## src/rtl/frame_store_ctrl.sv

```systemverilog
// frame_store_ctrl
//   Writer/address side of the BRAM frame store. Captures one full frame of the
//   processed RGB888 pixel stream into BRAM as RGB332, then generates raster
//   read addresses for playback of the stored frame.
//
//   state         | meaning
//   --------------+---------------------------------------------------------
//   BRAM_IDLE     | nothing in progress; BRAM untouched
//   CAPTURE_FRAME | capture armed, waiting for the next frame start (0,0)
//   WRITING_FRAME | writing active pixels of the frame, raster order
//   READING_FRAME | playback: address follows hcount/vcount
//
// Ports
//   i_clk          pixel clock
//   i_reset        synchronous reset, active low
//   i_capture_req  1-cycle pulse, arms capture of the next full frame
//   i_view_en      level, play the stored frame when not capturing
//   i_pixel_in     RGB888 pixel aligned with i_hcount/i_vcount
//   i_hcount       VGA horizontal count
//   i_vcount       VGA vertical count
//   o_bram_addr    shared BRAM write/read address
//   o_bram_din     RGB332 write data
//   o_bram_we      BRAM write enable
//   o_bram_state   current state encoding (see table)
//   o_busy         high while capturing or writing
//   o_done         1-cycle pulse together with the final frame write
module frame_store_ctrl #(
  parameter int H_ACTIVE = 640,
  parameter int V_ACTIVE = 400,
  parameter int ADDR_W   = 18
) (
  input  logic              i_clk,
  input  logic              i_reset,
  input  logic              i_capture_req,
  input  logic              i_view_en,
  input  logic [23:0]       i_pixel_in,
  input  logic [10:0]       i_hcount,
  input  logic [9:0]        i_vcount,
  output logic [ADDR_W-1:0] o_bram_addr,
  output logic [7:0]        o_bram_din,
  output logic              o_bram_we,
  output logic [1:0]        o_bram_state,
  output logic              o_busy,
  output logic              o_done
);

  typedef enum logic [1:0] {
    BRAM_IDLE     = 2'b00,
    CAPTURE_FRAME = 2'b01,
    WRITING_FRAME = 2'b10,
    READING_FRAME = 2'b11
  } state_t;

  localparam logic [10:0]       H_LIM      = 11'(H_ACTIVE);
  localparam logic [9:0]        V_LIM      = 10'(V_ACTIVE);
  localparam logic [ADDR_W-1:0] LAST_PIXEL = ADDR_W'(H_ACTIVE * V_ACTIVE - 1);

  state_t            r_state, w_state_nxt;
  logic [ADDR_W-1:0] r_addr,  w_addr_nxt;
  logic [7:0]        r_din,   w_din_nxt;
  logic              r_we,    w_we_nxt;
  logic              r_busy,  w_busy_nxt;
  logic              r_done,  w_done_nxt;
  logic [ADDR_W-1:0] r_wcnt,  w_wcnt_nxt;

  logic              w_in_disp;
  logic              w_fs;
  logic [7:0]        w_pack;
  logic [ADDR_W-1:0] w_raddr;
  logic              w_wr_go;
  logic [ADDR_W-1:0] w_wr_idx;
  logic              w_wr_last;
  logic              w_unused;

  assign w_in_disp = (i_hcount < H_LIM) && (i_vcount < V_LIM);
  assign w_fs      = (i_hcount == '0) && (i_vcount == '0);
  assign w_pack    = {i_pixel_in[23:21], i_pixel_in[15:13], i_pixel_in[7:6]};
  assign w_unused  = ^{i_pixel_in[20:16], i_pixel_in[12:8], i_pixel_in[5:0]};

  // Only used while in_disp, so both counts are below their active limits and
  // the truncation to ADDR_W cannot lose significant bits.
  assign w_raddr = ADDR_W'(i_vcount) * ADDR_W'(H_ACTIVE) + ADDR_W'(i_hcount);

  // The frame-start pixel is written from CAPTURE_FRAME at index 0; every
  // later active pixel comes from WRITING_FRAME at the running count.
  assign w_wr_go   = ((r_state == CAPTURE_FRAME) && w_fs) ||
                     ((r_state == WRITING_FRAME) && w_in_disp);
  assign w_wr_idx  = (r_state == CAPTURE_FRAME) ? '0 : r_wcnt;
  assign w_wr_last = (w_wr_idx == LAST_PIXEL);

  always_comb begin
    w_state_nxt = r_state;
    w_addr_nxt  = r_addr;
    w_din_nxt   = r_din;
    w_we_nxt    = 1'b0;
    w_done_nxt  = 1'b0;
    w_wcnt_nxt  = r_wcnt;

    case (r_state)
      BRAM_IDLE: begin
        if (i_capture_req) begin
          w_state_nxt = CAPTURE_FRAME;
          w_wcnt_nxt  = '0;
        end else if (i_view_en) begin
          w_state_nxt = READING_FRAME;
        end
      end
      CAPTURE_FRAME: begin
        if (w_fs) w_state_nxt = WRITING_FRAME;
      end
      WRITING_FRAME: begin
      end
      READING_FRAME: begin
        w_addr_nxt = w_in_disp ? w_raddr : '0;
        if (i_capture_req) begin
          w_state_nxt = CAPTURE_FRAME;
          w_wcnt_nxt  = '0;
        end else if (!i_view_en) begin
          w_state_nxt = BRAM_IDLE;
        end
      end
      default: w_state_nxt = BRAM_IDLE;
    endcase

    if (w_wr_go) begin
      w_we_nxt   = 1'b1;
      w_addr_nxt = w_wr_idx;
      w_din_nxt  = w_pack;
      w_wcnt_nxt = w_wr_last ? '0 : w_wr_idx + ADDR_W'(1);
      if (w_wr_last) begin
        w_done_nxt  = 1'b1;
        w_state_nxt = i_view_en ? READING_FRAME : BRAM_IDLE;
      end
    end

    w_busy_nxt = (w_state_nxt == CAPTURE_FRAME) || (w_state_nxt == WRITING_FRAME);
  end

  always_ff @(posedge i_clk) begin
    if (!i_reset) begin
      r_state <= BRAM_IDLE;
      r_addr  <= '0;
      r_din   <= '0;
      r_we    <= 1'b0;
      r_busy  <= 1'b0;
      r_done  <= 1'b0;
      r_wcnt  <= '0;
    end else begin
      r_state <= w_state_nxt;
      r_addr  <= w_addr_nxt;
      r_din   <= w_din_nxt;
      r_we    <= w_we_nxt;
      r_busy  <= w_busy_nxt;
      r_done  <= w_done_nxt;
      r_wcnt  <= w_wcnt_nxt;
    end
  end

  assign o_bram_addr  = r_addr;
  assign o_bram_din   = r_din;
  assign o_bram_we    = r_we;
  assign o_bram_state = r_state;
  assign o_busy       = r_busy;
  assign o_done       = r_done;

endmodule

```

## config.mk

```make
export PLATFORM = ihp-sg13g2
export DESIGN_NAME = frame_store_ctrl
export DESIGN_NICKNAME = d
export VERILOG_FILES = /design/src/rtl/frame_store_ctrl.sv
export SDC_FILE = /design/constraint.sdc
export NUM_CORES = 1
export LEC_CHECK = 0
export BUFFER_PORTS_ARGS = -buffer_cell sg13g2_buf_2
export CORE_UTILIZATION = 40
export DETAILED_ROUTE_END_ITERATION = 10
export HOLD_SLACK_MARGIN = 0.05
export PLACE_DENSITY = 0.66
export SYNTH_ARGS = -nofsm -noshare
export SYNTH_HDL_FRONTEND = slang
export SYNTH_SLANG_ARGS = --single-unit
export TNS_END_PERCENT = 10
```

## constraint.sdc

```tcl
create_clock -name i_clk -period 5.2 [get_ports i_clk]
set_input_delay 1.04 -clock i_clk [delete_from_list [all_inputs] [get_ports i_clk]]
set_output_delay 1.04 -clock i_clk [all_outputs]
set_load 0.05 [all_outputs]
```

# Word-level counts from Yosys, hierarchy flattened

Index checks and enable logic that the tools add are counted.

Register bits after elaboration: 49
Logic and storage cells: 52

Magnitude comparators: 2
Equal/unequal tests: 6
Reductions and logical operators: 15
Multipliers: 1
Muxes and demuxes: 19
$add $sub $neg: 2

Operator list:

| kind                  | number |
|---|---|
| $mux 18               | 8 |
| $add 18x1->18 const B | 1 |
| $add 18x11->18        | 1 |
| $eq 18x18->1 const B  | 1 |
| $mux 2                | 8 |
| $logic_not 11->1      | 1 |
| $lt 11x10->1 const B  | 1 |
| $mul 10x3->11 const B | 1 |
| $logic_not 10->1      | 1 |
| $lt 10x9->1 const B   | 1 |
| $eq 2x2->1 const B    | 3 |
| $pmux 2 s3            | 1 |
| $reduce_bool 2->1     | 3 |
| $eq 2x1->1 const B    | 2 |
| $logic_and 1x1->1     | 4 |
| $reduce_and 2->1      | 2 |
| $logic_not 2->1       | 1 |
| $logic_or 1x1->1      | 2 |
| $mux 1                | 2 |
| $reduce_or 2->1       | 1 |

# Depth between registers and ports, before layout

Gate-level depths: netlist (run 1).

Word-level depth: 8
Depth in mapped cells: 12
Mapped depth without buffers: 8

# Least setup slack after synthesis (run 1)

Ideal clock, no wire load.

Kind: input to register
Start: in i_vcount[0]
End: reg r_addr[17], in the netlist o_bram_addr[17]
Data required time: 5.062 ns
Path slack: 2.762 ns
Data arrival time: 2.300 ns
Setup time: 0.138 ns
Cell stages on the path: 10
Path buffers: 2
Path through: buf_4 -> nand2_1 -> xnor2_1 -> nor4_1 -> nor4_1 -> nand3_1 -> a21o_1 -> buf_4 -> or3_1 -> a221oi_1

Longest elaborated chain between the ends: 5
Elaborated cells between the ends (all ways): 13
Those cells by class: 1 x add/sub; 1 x mul; 1 x order compare; 3 x mux; 7 x reduce/logical

RTL lines:

| what                                         | RTL line | source |
|---|---|---|
| from (decl)                                  | 38       | `input logic [9:0] i_vcount,` |
| $mul 10x3->11, or another cell as far along  | 82       | `assign w_raddr = ADDR_W'(i_vcount) * ADDR_W'(H_ACTIVE) + ADDR_W'(i_hcount);` |
| $add 18x11->18, or another cell as far along | 82       |  |
| $mux 18, or another cell as far along        | 114      | `w_addr_nxt = w_in_disp ? w_raddr : '0;` |
| $mux 18 or $logic_or 1x1->1 (tied branches)  | 99, 86   |  |
| $mux 18 or $reduce_bool 2->1 (tied branches) | --       |  |
| to (signal assigned)                         | 150      | `r_addr <= w_addr_nxt;` |
| to (decl)                                    | 59       | `logic [ADDR_W-1:0] r_addr, w_addr_nxt;` |

Several ways; a longest one is shown, not always the timed one. The select of a mux whose other input is x is not followed.
A chain may end at the register's enable or synchronous reset.

# Worst setup path after layout (run 1)

Start: in i_vcount[3]
End: reg r_addr[17], in the netlist o_bram_addr[17]

Same word-level chain as after synthesis.

==> metrics.cfg, run 1 <==
[detailed_routing]
viasPerCell=6.068
drcViolationCount=0
detail_route.wl_per_cell_um=23.79
first_iter_violations=266
firstDrtPassIters=4
wirelength_um=13970
vias=3562
antenna_left=0

[placed_design]
place_area_um2=7198
hpwlAfterDp_um=11330
dp_cells=571
globalplace.congestion=0.5222
port_buffers=63

[worst_setup_path]
crit_start=i_vcount[3]
cp.arrival_ps=2870
r2r_end=r_wcnt[17]
worstPathRequired_ps=5280
rr_worst_depth=8
critPathCaptureType=register
r2r_setup_slack_ps=3330
worstPathMaxFanout=8
crit_end=o_bram_addr[17]
start_kind=input port
reg2reg_from=r_wcnt[0]
critPathKind=input port to register

[sta]
rsz0062_at_grt=false
slew_violations=0
min_period_ps=2784
hold_viol_final=0
max_freq_mhz=359.2
fanout_violations=0
fin_crit_sh_pct=53.54
fin_setup_tns_ps=0
worst_pin_slew_ps=398.3
max_slew_margin_pct=84.12
setup_violations=0
clock_skew_ps=8.434

[global_routing]
grt_max_degree=9
track_usage_pct=7.196
grt_pass1_vias=3550
grt_pass1_wl_um=22410
antenna_found_initial=0
overflow=0

[status]
status=finished, final reports clean

[clock_network]
cts_resized=0
htreeDepth=3
numCtsBuffers=9
worstSkewPairLatency_ps=230
clock_path_buffers=2
cts.sinks=49
holdBufCountCts=0
cts_setup_buffers=0
tritoncts=done
clockRootBuffer=buf_4
clk_pin_slew_ps=50

[cells_and_area]
syn_to_final_growth_pct=12.25
final_util_pct=46.25
fin_cells=587
diodes=0
final_layout_size_suffix_gt1_share_pct=12.95
stdcell_area_um2=7366
nNetsFinal=631

[synthesis]
synth_ff_type=dfrbpq_1
ys_top_cells_by_area=dfrbpq_1 (37%), o21ai_1 (6.9%), a21oi_1 (5.0%), nor2_1 (4.0%), nand2_1 (3.9%)
yosysMostFrequentCell=o21ai_1
synth_common_cells=o21ai_1 (50), dfrbpq_1 (49), a21oi_1 (36), nor2_1 (36), nand2_1 (35)
yosysTopAreaCell=dfrbpq_1
ys.warnings.count=1
ys_seq_area_share_pct=36.58
ys_seq_elements=49
synth_top_area_share_pct=36.58
synth_cell_types=34
synth.avg_cell_area_um2=14.02
syn-cell-area_um2=6563
synth_cells=468

[worst_hold_path]
min_path_type=register to register
holdPathStages=2
hold_path.startpoint=o_bram_din[6]

[die]
die_h_um=163.1
die_w_um=163.1
initial_core_util_pct=41.21
dieArea_um2=26600
nWellTaps=0
ios=80
num_rows=33
core_um2=15930

[flow_run]
cap_violations=0

[pwr]
p_per_area_nw_per_um2=119.2
power_leakage_uw=0.5572
power.total_uw=878.2
ir_worst_vdd_mv=1.045

-- worst min path at each step --
stage / endpoint / slack (ps)
6_report: o_bram_din[6] / 300
5_1_grt: o_bram_din[6] / 320
4_1_cts: o_bram_din[6] / 300
3_5_place_dp: o_bram_din[6] / 290
3_3_place_gp: o_bram_din[4] / 280
2_1_floorplan: r_wcnt[2] / 290
-- power by group --
part	internal (µW)	switching, µW	total [µW]
Combinational	61.8	119	181
Clock	67.9	85.7	154
Sequential	535	8.55	543
-- stage by stage --
step	hold slack, ps	setup WS (ps)
after floorplan	286.8	2762
after global placement	280.8	2256
after detailed placement	287.6	2176
after CTS	301.4	2425
after global routing	316.2	2227
final	299.1	2416
-- cell usage in the layout (no fill, tap or decap), types with 2 or more instances in the layout --
cell type and count:
o21ai_1 50, buf_1 35, and2_1 18, nor2_1 36, xor2_1 8, buf_2 63, dfrbpq_1 49, a21oi_1 36
nand3b_1 4, nor2b_1 15, nand2_1 35, nand4_1 9, tiehi 49, or2_1 7, mux2_1 2, and3_1 4
nor4_1 10, a221oi_1 14, buf_4 9, a22oi_1 11, and4_1 6, nand3_1 21, nor3_1 21, a21o_1 10
nand2b_1 18, or3_1 3, inv_1 24, xnor2_1 16
-- area by class of cell --
cell class              instances  area [µm²]
fillers                       991        8560
repair buffers                 98       825.6
tie cells                      49       355.6
flip-flops and latches         49        2400
clock buffers                   9       130.6
clock inverters                 7       38.10
multi-input cells             357        3516
inverters                      18       99.79
-- registers in the layout, summed over array words and instances, names as in the netlist --
name          count
o_done            1
o_bram_state      2
o_busy            1
o_bram_addr      18
r_wcnt           18
o_bram_din        8
o_bram_we         1
-- metal layers --
metal   vias to the layer above  routed length [µm]  track usage (%)
Metal2                     1613                7764            18.82
Metal3                       95                5808            10.79
Metal5                        -                   0                0
Metal1                     1854                   -                -
Metal4                        0                 394          0.08618
-- critical path: stages --
cell and delay (ps):
buf_2 90, buf_1 150, buf_1 190, nor3_1 80
a221oi_1 310, buf_1 230, a21o_1 120, nand4_1 150
a21o_1 190, or3_1 160, a221oi_1 150
-- cells by family (layout without fill, tap and decap cells) --
group / after synthesis / count (layout) / synth area share (%)
buffers and inverters: 61 / 132 / 9.732
multiplexers: 2 / 2 / 0.5530
AO/OA/AOI/OAI: 121 / 121 / 18.74
XOR/XNOR: 24 / 24 / 5.309
flip-flops: 49 / 49 / 36.58
other: 1 / 49 / 0.1106
AND/OR/NAND/NOR: 210 / 210 / 28.98
Power figures use the tool's default switching activity.
==> run 2: changes to the inputs <==
ABC_AREA = 1   (was not set)
PLACE_DENSITY = 0.67   (was 0.66)
clock period = 2.75 ns   (was 5.2 ns; I/O delays follow)
==> metrics.cfg, run 2 <==
[cells_and_area]
stdcell_area_um2=6724  ; -8.7%
final_util_pct=50.42  ; +4.2 points
diodes=0  ; unchanged
final_common_cell=nand2_1
final_layout_size_suffix_gt1_share_pct=16.24  ; +3.3 points
syn_to_final_growth_pct=20.21
final_cell_mix=nand2_1 (69), buf_2 (64), inv_1 (52)
nNetsFinal=592  ; -6.2%

[detailed_routing]
firstDrtPassIters=4  ; unchanged
vias=2947  ; -17%
first_iter_violations=161  ; -39%
wirelength_um=11080  ; -21%
wl_metal2_um=5847  ; -25%
antenna_left=0  ; unchanged
metal3RoutedLength_um=4666  ; -20%
viasPerCell=5.378  ; -11%
detail_route.wl_per_cell_um=20.21  ; -15%
drcViolationCount=0  ; unchanged
metal4_length_um=533  ; +35%

[global_routing]
overflow=0  ; unchanged
grt_pass1_wl_um=17920  ; -20%
antenna_found_initial=0  ; unchanged
grt_max_degree=9  ; unchanged
track_usage_pct=6.529  ; -0.67 points
grt_pass1_vias=2953  ; -17%

[sta]
hold_viol_final=0  ; unchanged
max_freq_mhz=481.5
worst_pin_slew_ps=338.2  ; -60.04 ps
fanout_violations=0  ; unchanged
clock_skew_ps=8.484  ; +0.05032 ps
rsz0062_at_grt=false
max_slew_margin_pct=86.51  ; +2.4 points
setup_violations=0  ; unchanged
slew_violations=0  ; unchanged
min_period_ps=2077
fin_setup_tns_ps=0  ; unchanged
fin_crit_sh_pct=75.52

[worst_setup_path]
cpMostUsedCell=nand2_1
worst_path_largest_cell_delay_ps=200  ; -110 ps
worstPathMaxFanout=8  ; unchanged
critPathKind=input port to register
cp.arrival_ps=2190  ; -680 ps
critPathCaptureType=register
reg2reg_from=o_bram_state[1]
r2r_end=r_wcnt[13]
rr_worst_depth=16  ; +8
crit_buf_inv=4  ; unchanged
cp_slowest_cell=nand2_1
crit_chain=buf_2 > nor2_1 > nand3_1 > nor4_1 > nand4_1 > nand2b_1 > nand2_2 > buf_2 > a21oi_1 > nand2_1 > buf_1 > inv_1 > nand2_1 > nand2_1
start_kind=input port
worstPathRequired_ps=2860  ; -2420 ps
crit_cells=14  ; +3
cpLargestDelayFamily=simple AND/OR/NAND/NOR gates
r2r_setup_slack_ps=890  ; -2440 ps

[synthesis]
synth-simple-area-share_pct=26.40  ; -2.6 points
synth-compound-area-share_pct=17.42  ; -1.3 points
synth_ff_type=dfrbpq_1
synth_common_cells=nand2_1 (69), dfrbpq_1 (49), o21ai_1 (48), inv_1 (45), a21oi_1 (44)
ys_top_cells_by_area=dfrbpq_1 (43%), nand2_1 (9.0%), o21ai_1 (7.8%), a21oi_1 (7.1%), nand3_1 (4.7%)
ys.warnings.count=1  ; unchanged
synth_top_area_share_pct=42.91  ; +6.3 points
synth.area.mux_share_pct=0  ; -0.55 points
synth_cells=415  ; -11%
ys_seq_area_share_pct=42.91  ; +6.3 points
synthXorXnorAreaFrac_pct=6.487  ; +1.2 points
synth_comb_area_leader=simple AND/OR/NAND/NOR gates
yosysMostFrequentCell=nand2_1
synth.avg_cell_area_um2=13.48  ; -3.9%
ys_seq_elements=49  ; unchanged
yosysTopAreaCell=dfrbpq_1
syn-cell-area_um2=5594  ; -15%
synth_cell_types=28  ; -18%

[placed_design]
port_buffers=63  ; unchanged
hpwlAfterDp_um=9182  ; -19%
globalplace.congestion=0.4993  ; -4.4%
place_area_um2=6555  ; -8.9%

[status]
status=finished, final reports clean

[clock_network]
cts_setup_buffers=0  ; unchanged
numCtsBuffers=9  ; unchanged
clk_pin_slew_ps=50  ; about the same
cts.sinks=49  ; unchanged
holdBufCountCts=0  ; unchanged
tritoncts=done
worstSkewPairLatency_ps=230  ; about the same
clock_path_buffers=2  ; unchanged
htreeDepth=3  ; unchanged
clockRootBuffer=buf_4
cts_resized=0  ; unchanged

[worst_hold_path]
hold_path.startpoint=r_wcnt[14]
min_path_type=register to register
min_to=r_wcnt[14]
holdPathStages=2  ; unchanged

[die]
ios=80  ; unchanged
core_um2=13340  ; -16%
initial_core_util_pct=41.95  ; +0.74 points
num_rows=30  ; -9.1%
die_h_um=153.3  ; -6.0%
die_w_um=153.3  ; -6.0%
nWellTaps=0  ; unchanged
dieArea_um2=23490  ; -12%

[pwr]
ir_worst_vdd_mv=3.216  ; +210%
p_per_area_nw_per_um2=261.3  ; +120%
power_leakage_uw=0.4355  ; -22%

[flow_run]
cap_violations=0  ; unchanged

run 2: changes by cell type after synthesis, moves of 10 or more:
cell,delta
a22oi_1,-10
and2_1,-17
nor3_1,-19
inv_1,+28
nand2_1,+34
run 2: stage by stage:
step                      total power [µW]  cells  hold slack [ps]  worst slack, ps
after CTS                             1776    548            341.3            641.1
after global placement                1478    532            320.2            451.8
final                                 1757    548            336.5            673.3
after detailed placement              1481    532            323.7            394.2
after global routing                  1846    548            352.6            457.5
after floorplan                       1360    463            290.9            913.9
run 2: report_power, final:
| group | internal, µW | total, µW | switching, µW |
|---|---|---|---|
| clock | 128 | 290 | 162 |
| sequential | 1040 | 1070 | 24.1 |
| combinational | 126 | 401 | 275 |
| total | 1300 | 1760 | 461 |
run 2: metal layers:
| layer | up-vias | part of all wire [%] | GRT usage, % |
|---|---|---|---|
| Metal4 | 5 | 4.8 | 0 |
| Metal5 | - | 0.27 | 0 |
| Metal2 | 1247 | 53 | 17.22 |
| Metal3 | 70 | 42 | 9.784 |
| Metal1 | 1625 | - | - |
run 2: logic make-up after synthesis:
group	after synthesis
buffers and inverters	62
AOI/OAI and AO/OA	102
and+or+nand+nor	176
other	1
xor gates and xnor gates	25
DFF	49
run 2: worst max path at each step:
stage	end	start
after global routing	r_wcnt[13]	i_vcount[4]
after CTS	r_wcnt[13]	i_vcount[4]
final	r_wcnt[13]	i_vcount[4]
after detailed placement	r_wcnt[13]	i_vcount[4]
after floorplan	o_bram_addr[11]	i_vcount[4]
after global placement	r_wcnt[13]	i_vcount[4]
run 2: layout make-up:
cell class | count | area (µm²)
fillers | 808 | 6612
multi-input cells | 303 | 2814
flip-flops and latches | 49 | 2400
repair buffers | 82 | 711.2
tie cells | 49 | 355.6
inverters | 49 | 274.0
clock buffers | 9 | 130.6
clock inverters | 7 | 38.10
run 2: worst reg2reg max path, delay by kind of cell, from the launching register on:
kind,cells,stage delay (ps)
simple gates,13,1360
flops,1,240
buf+inv,3,150
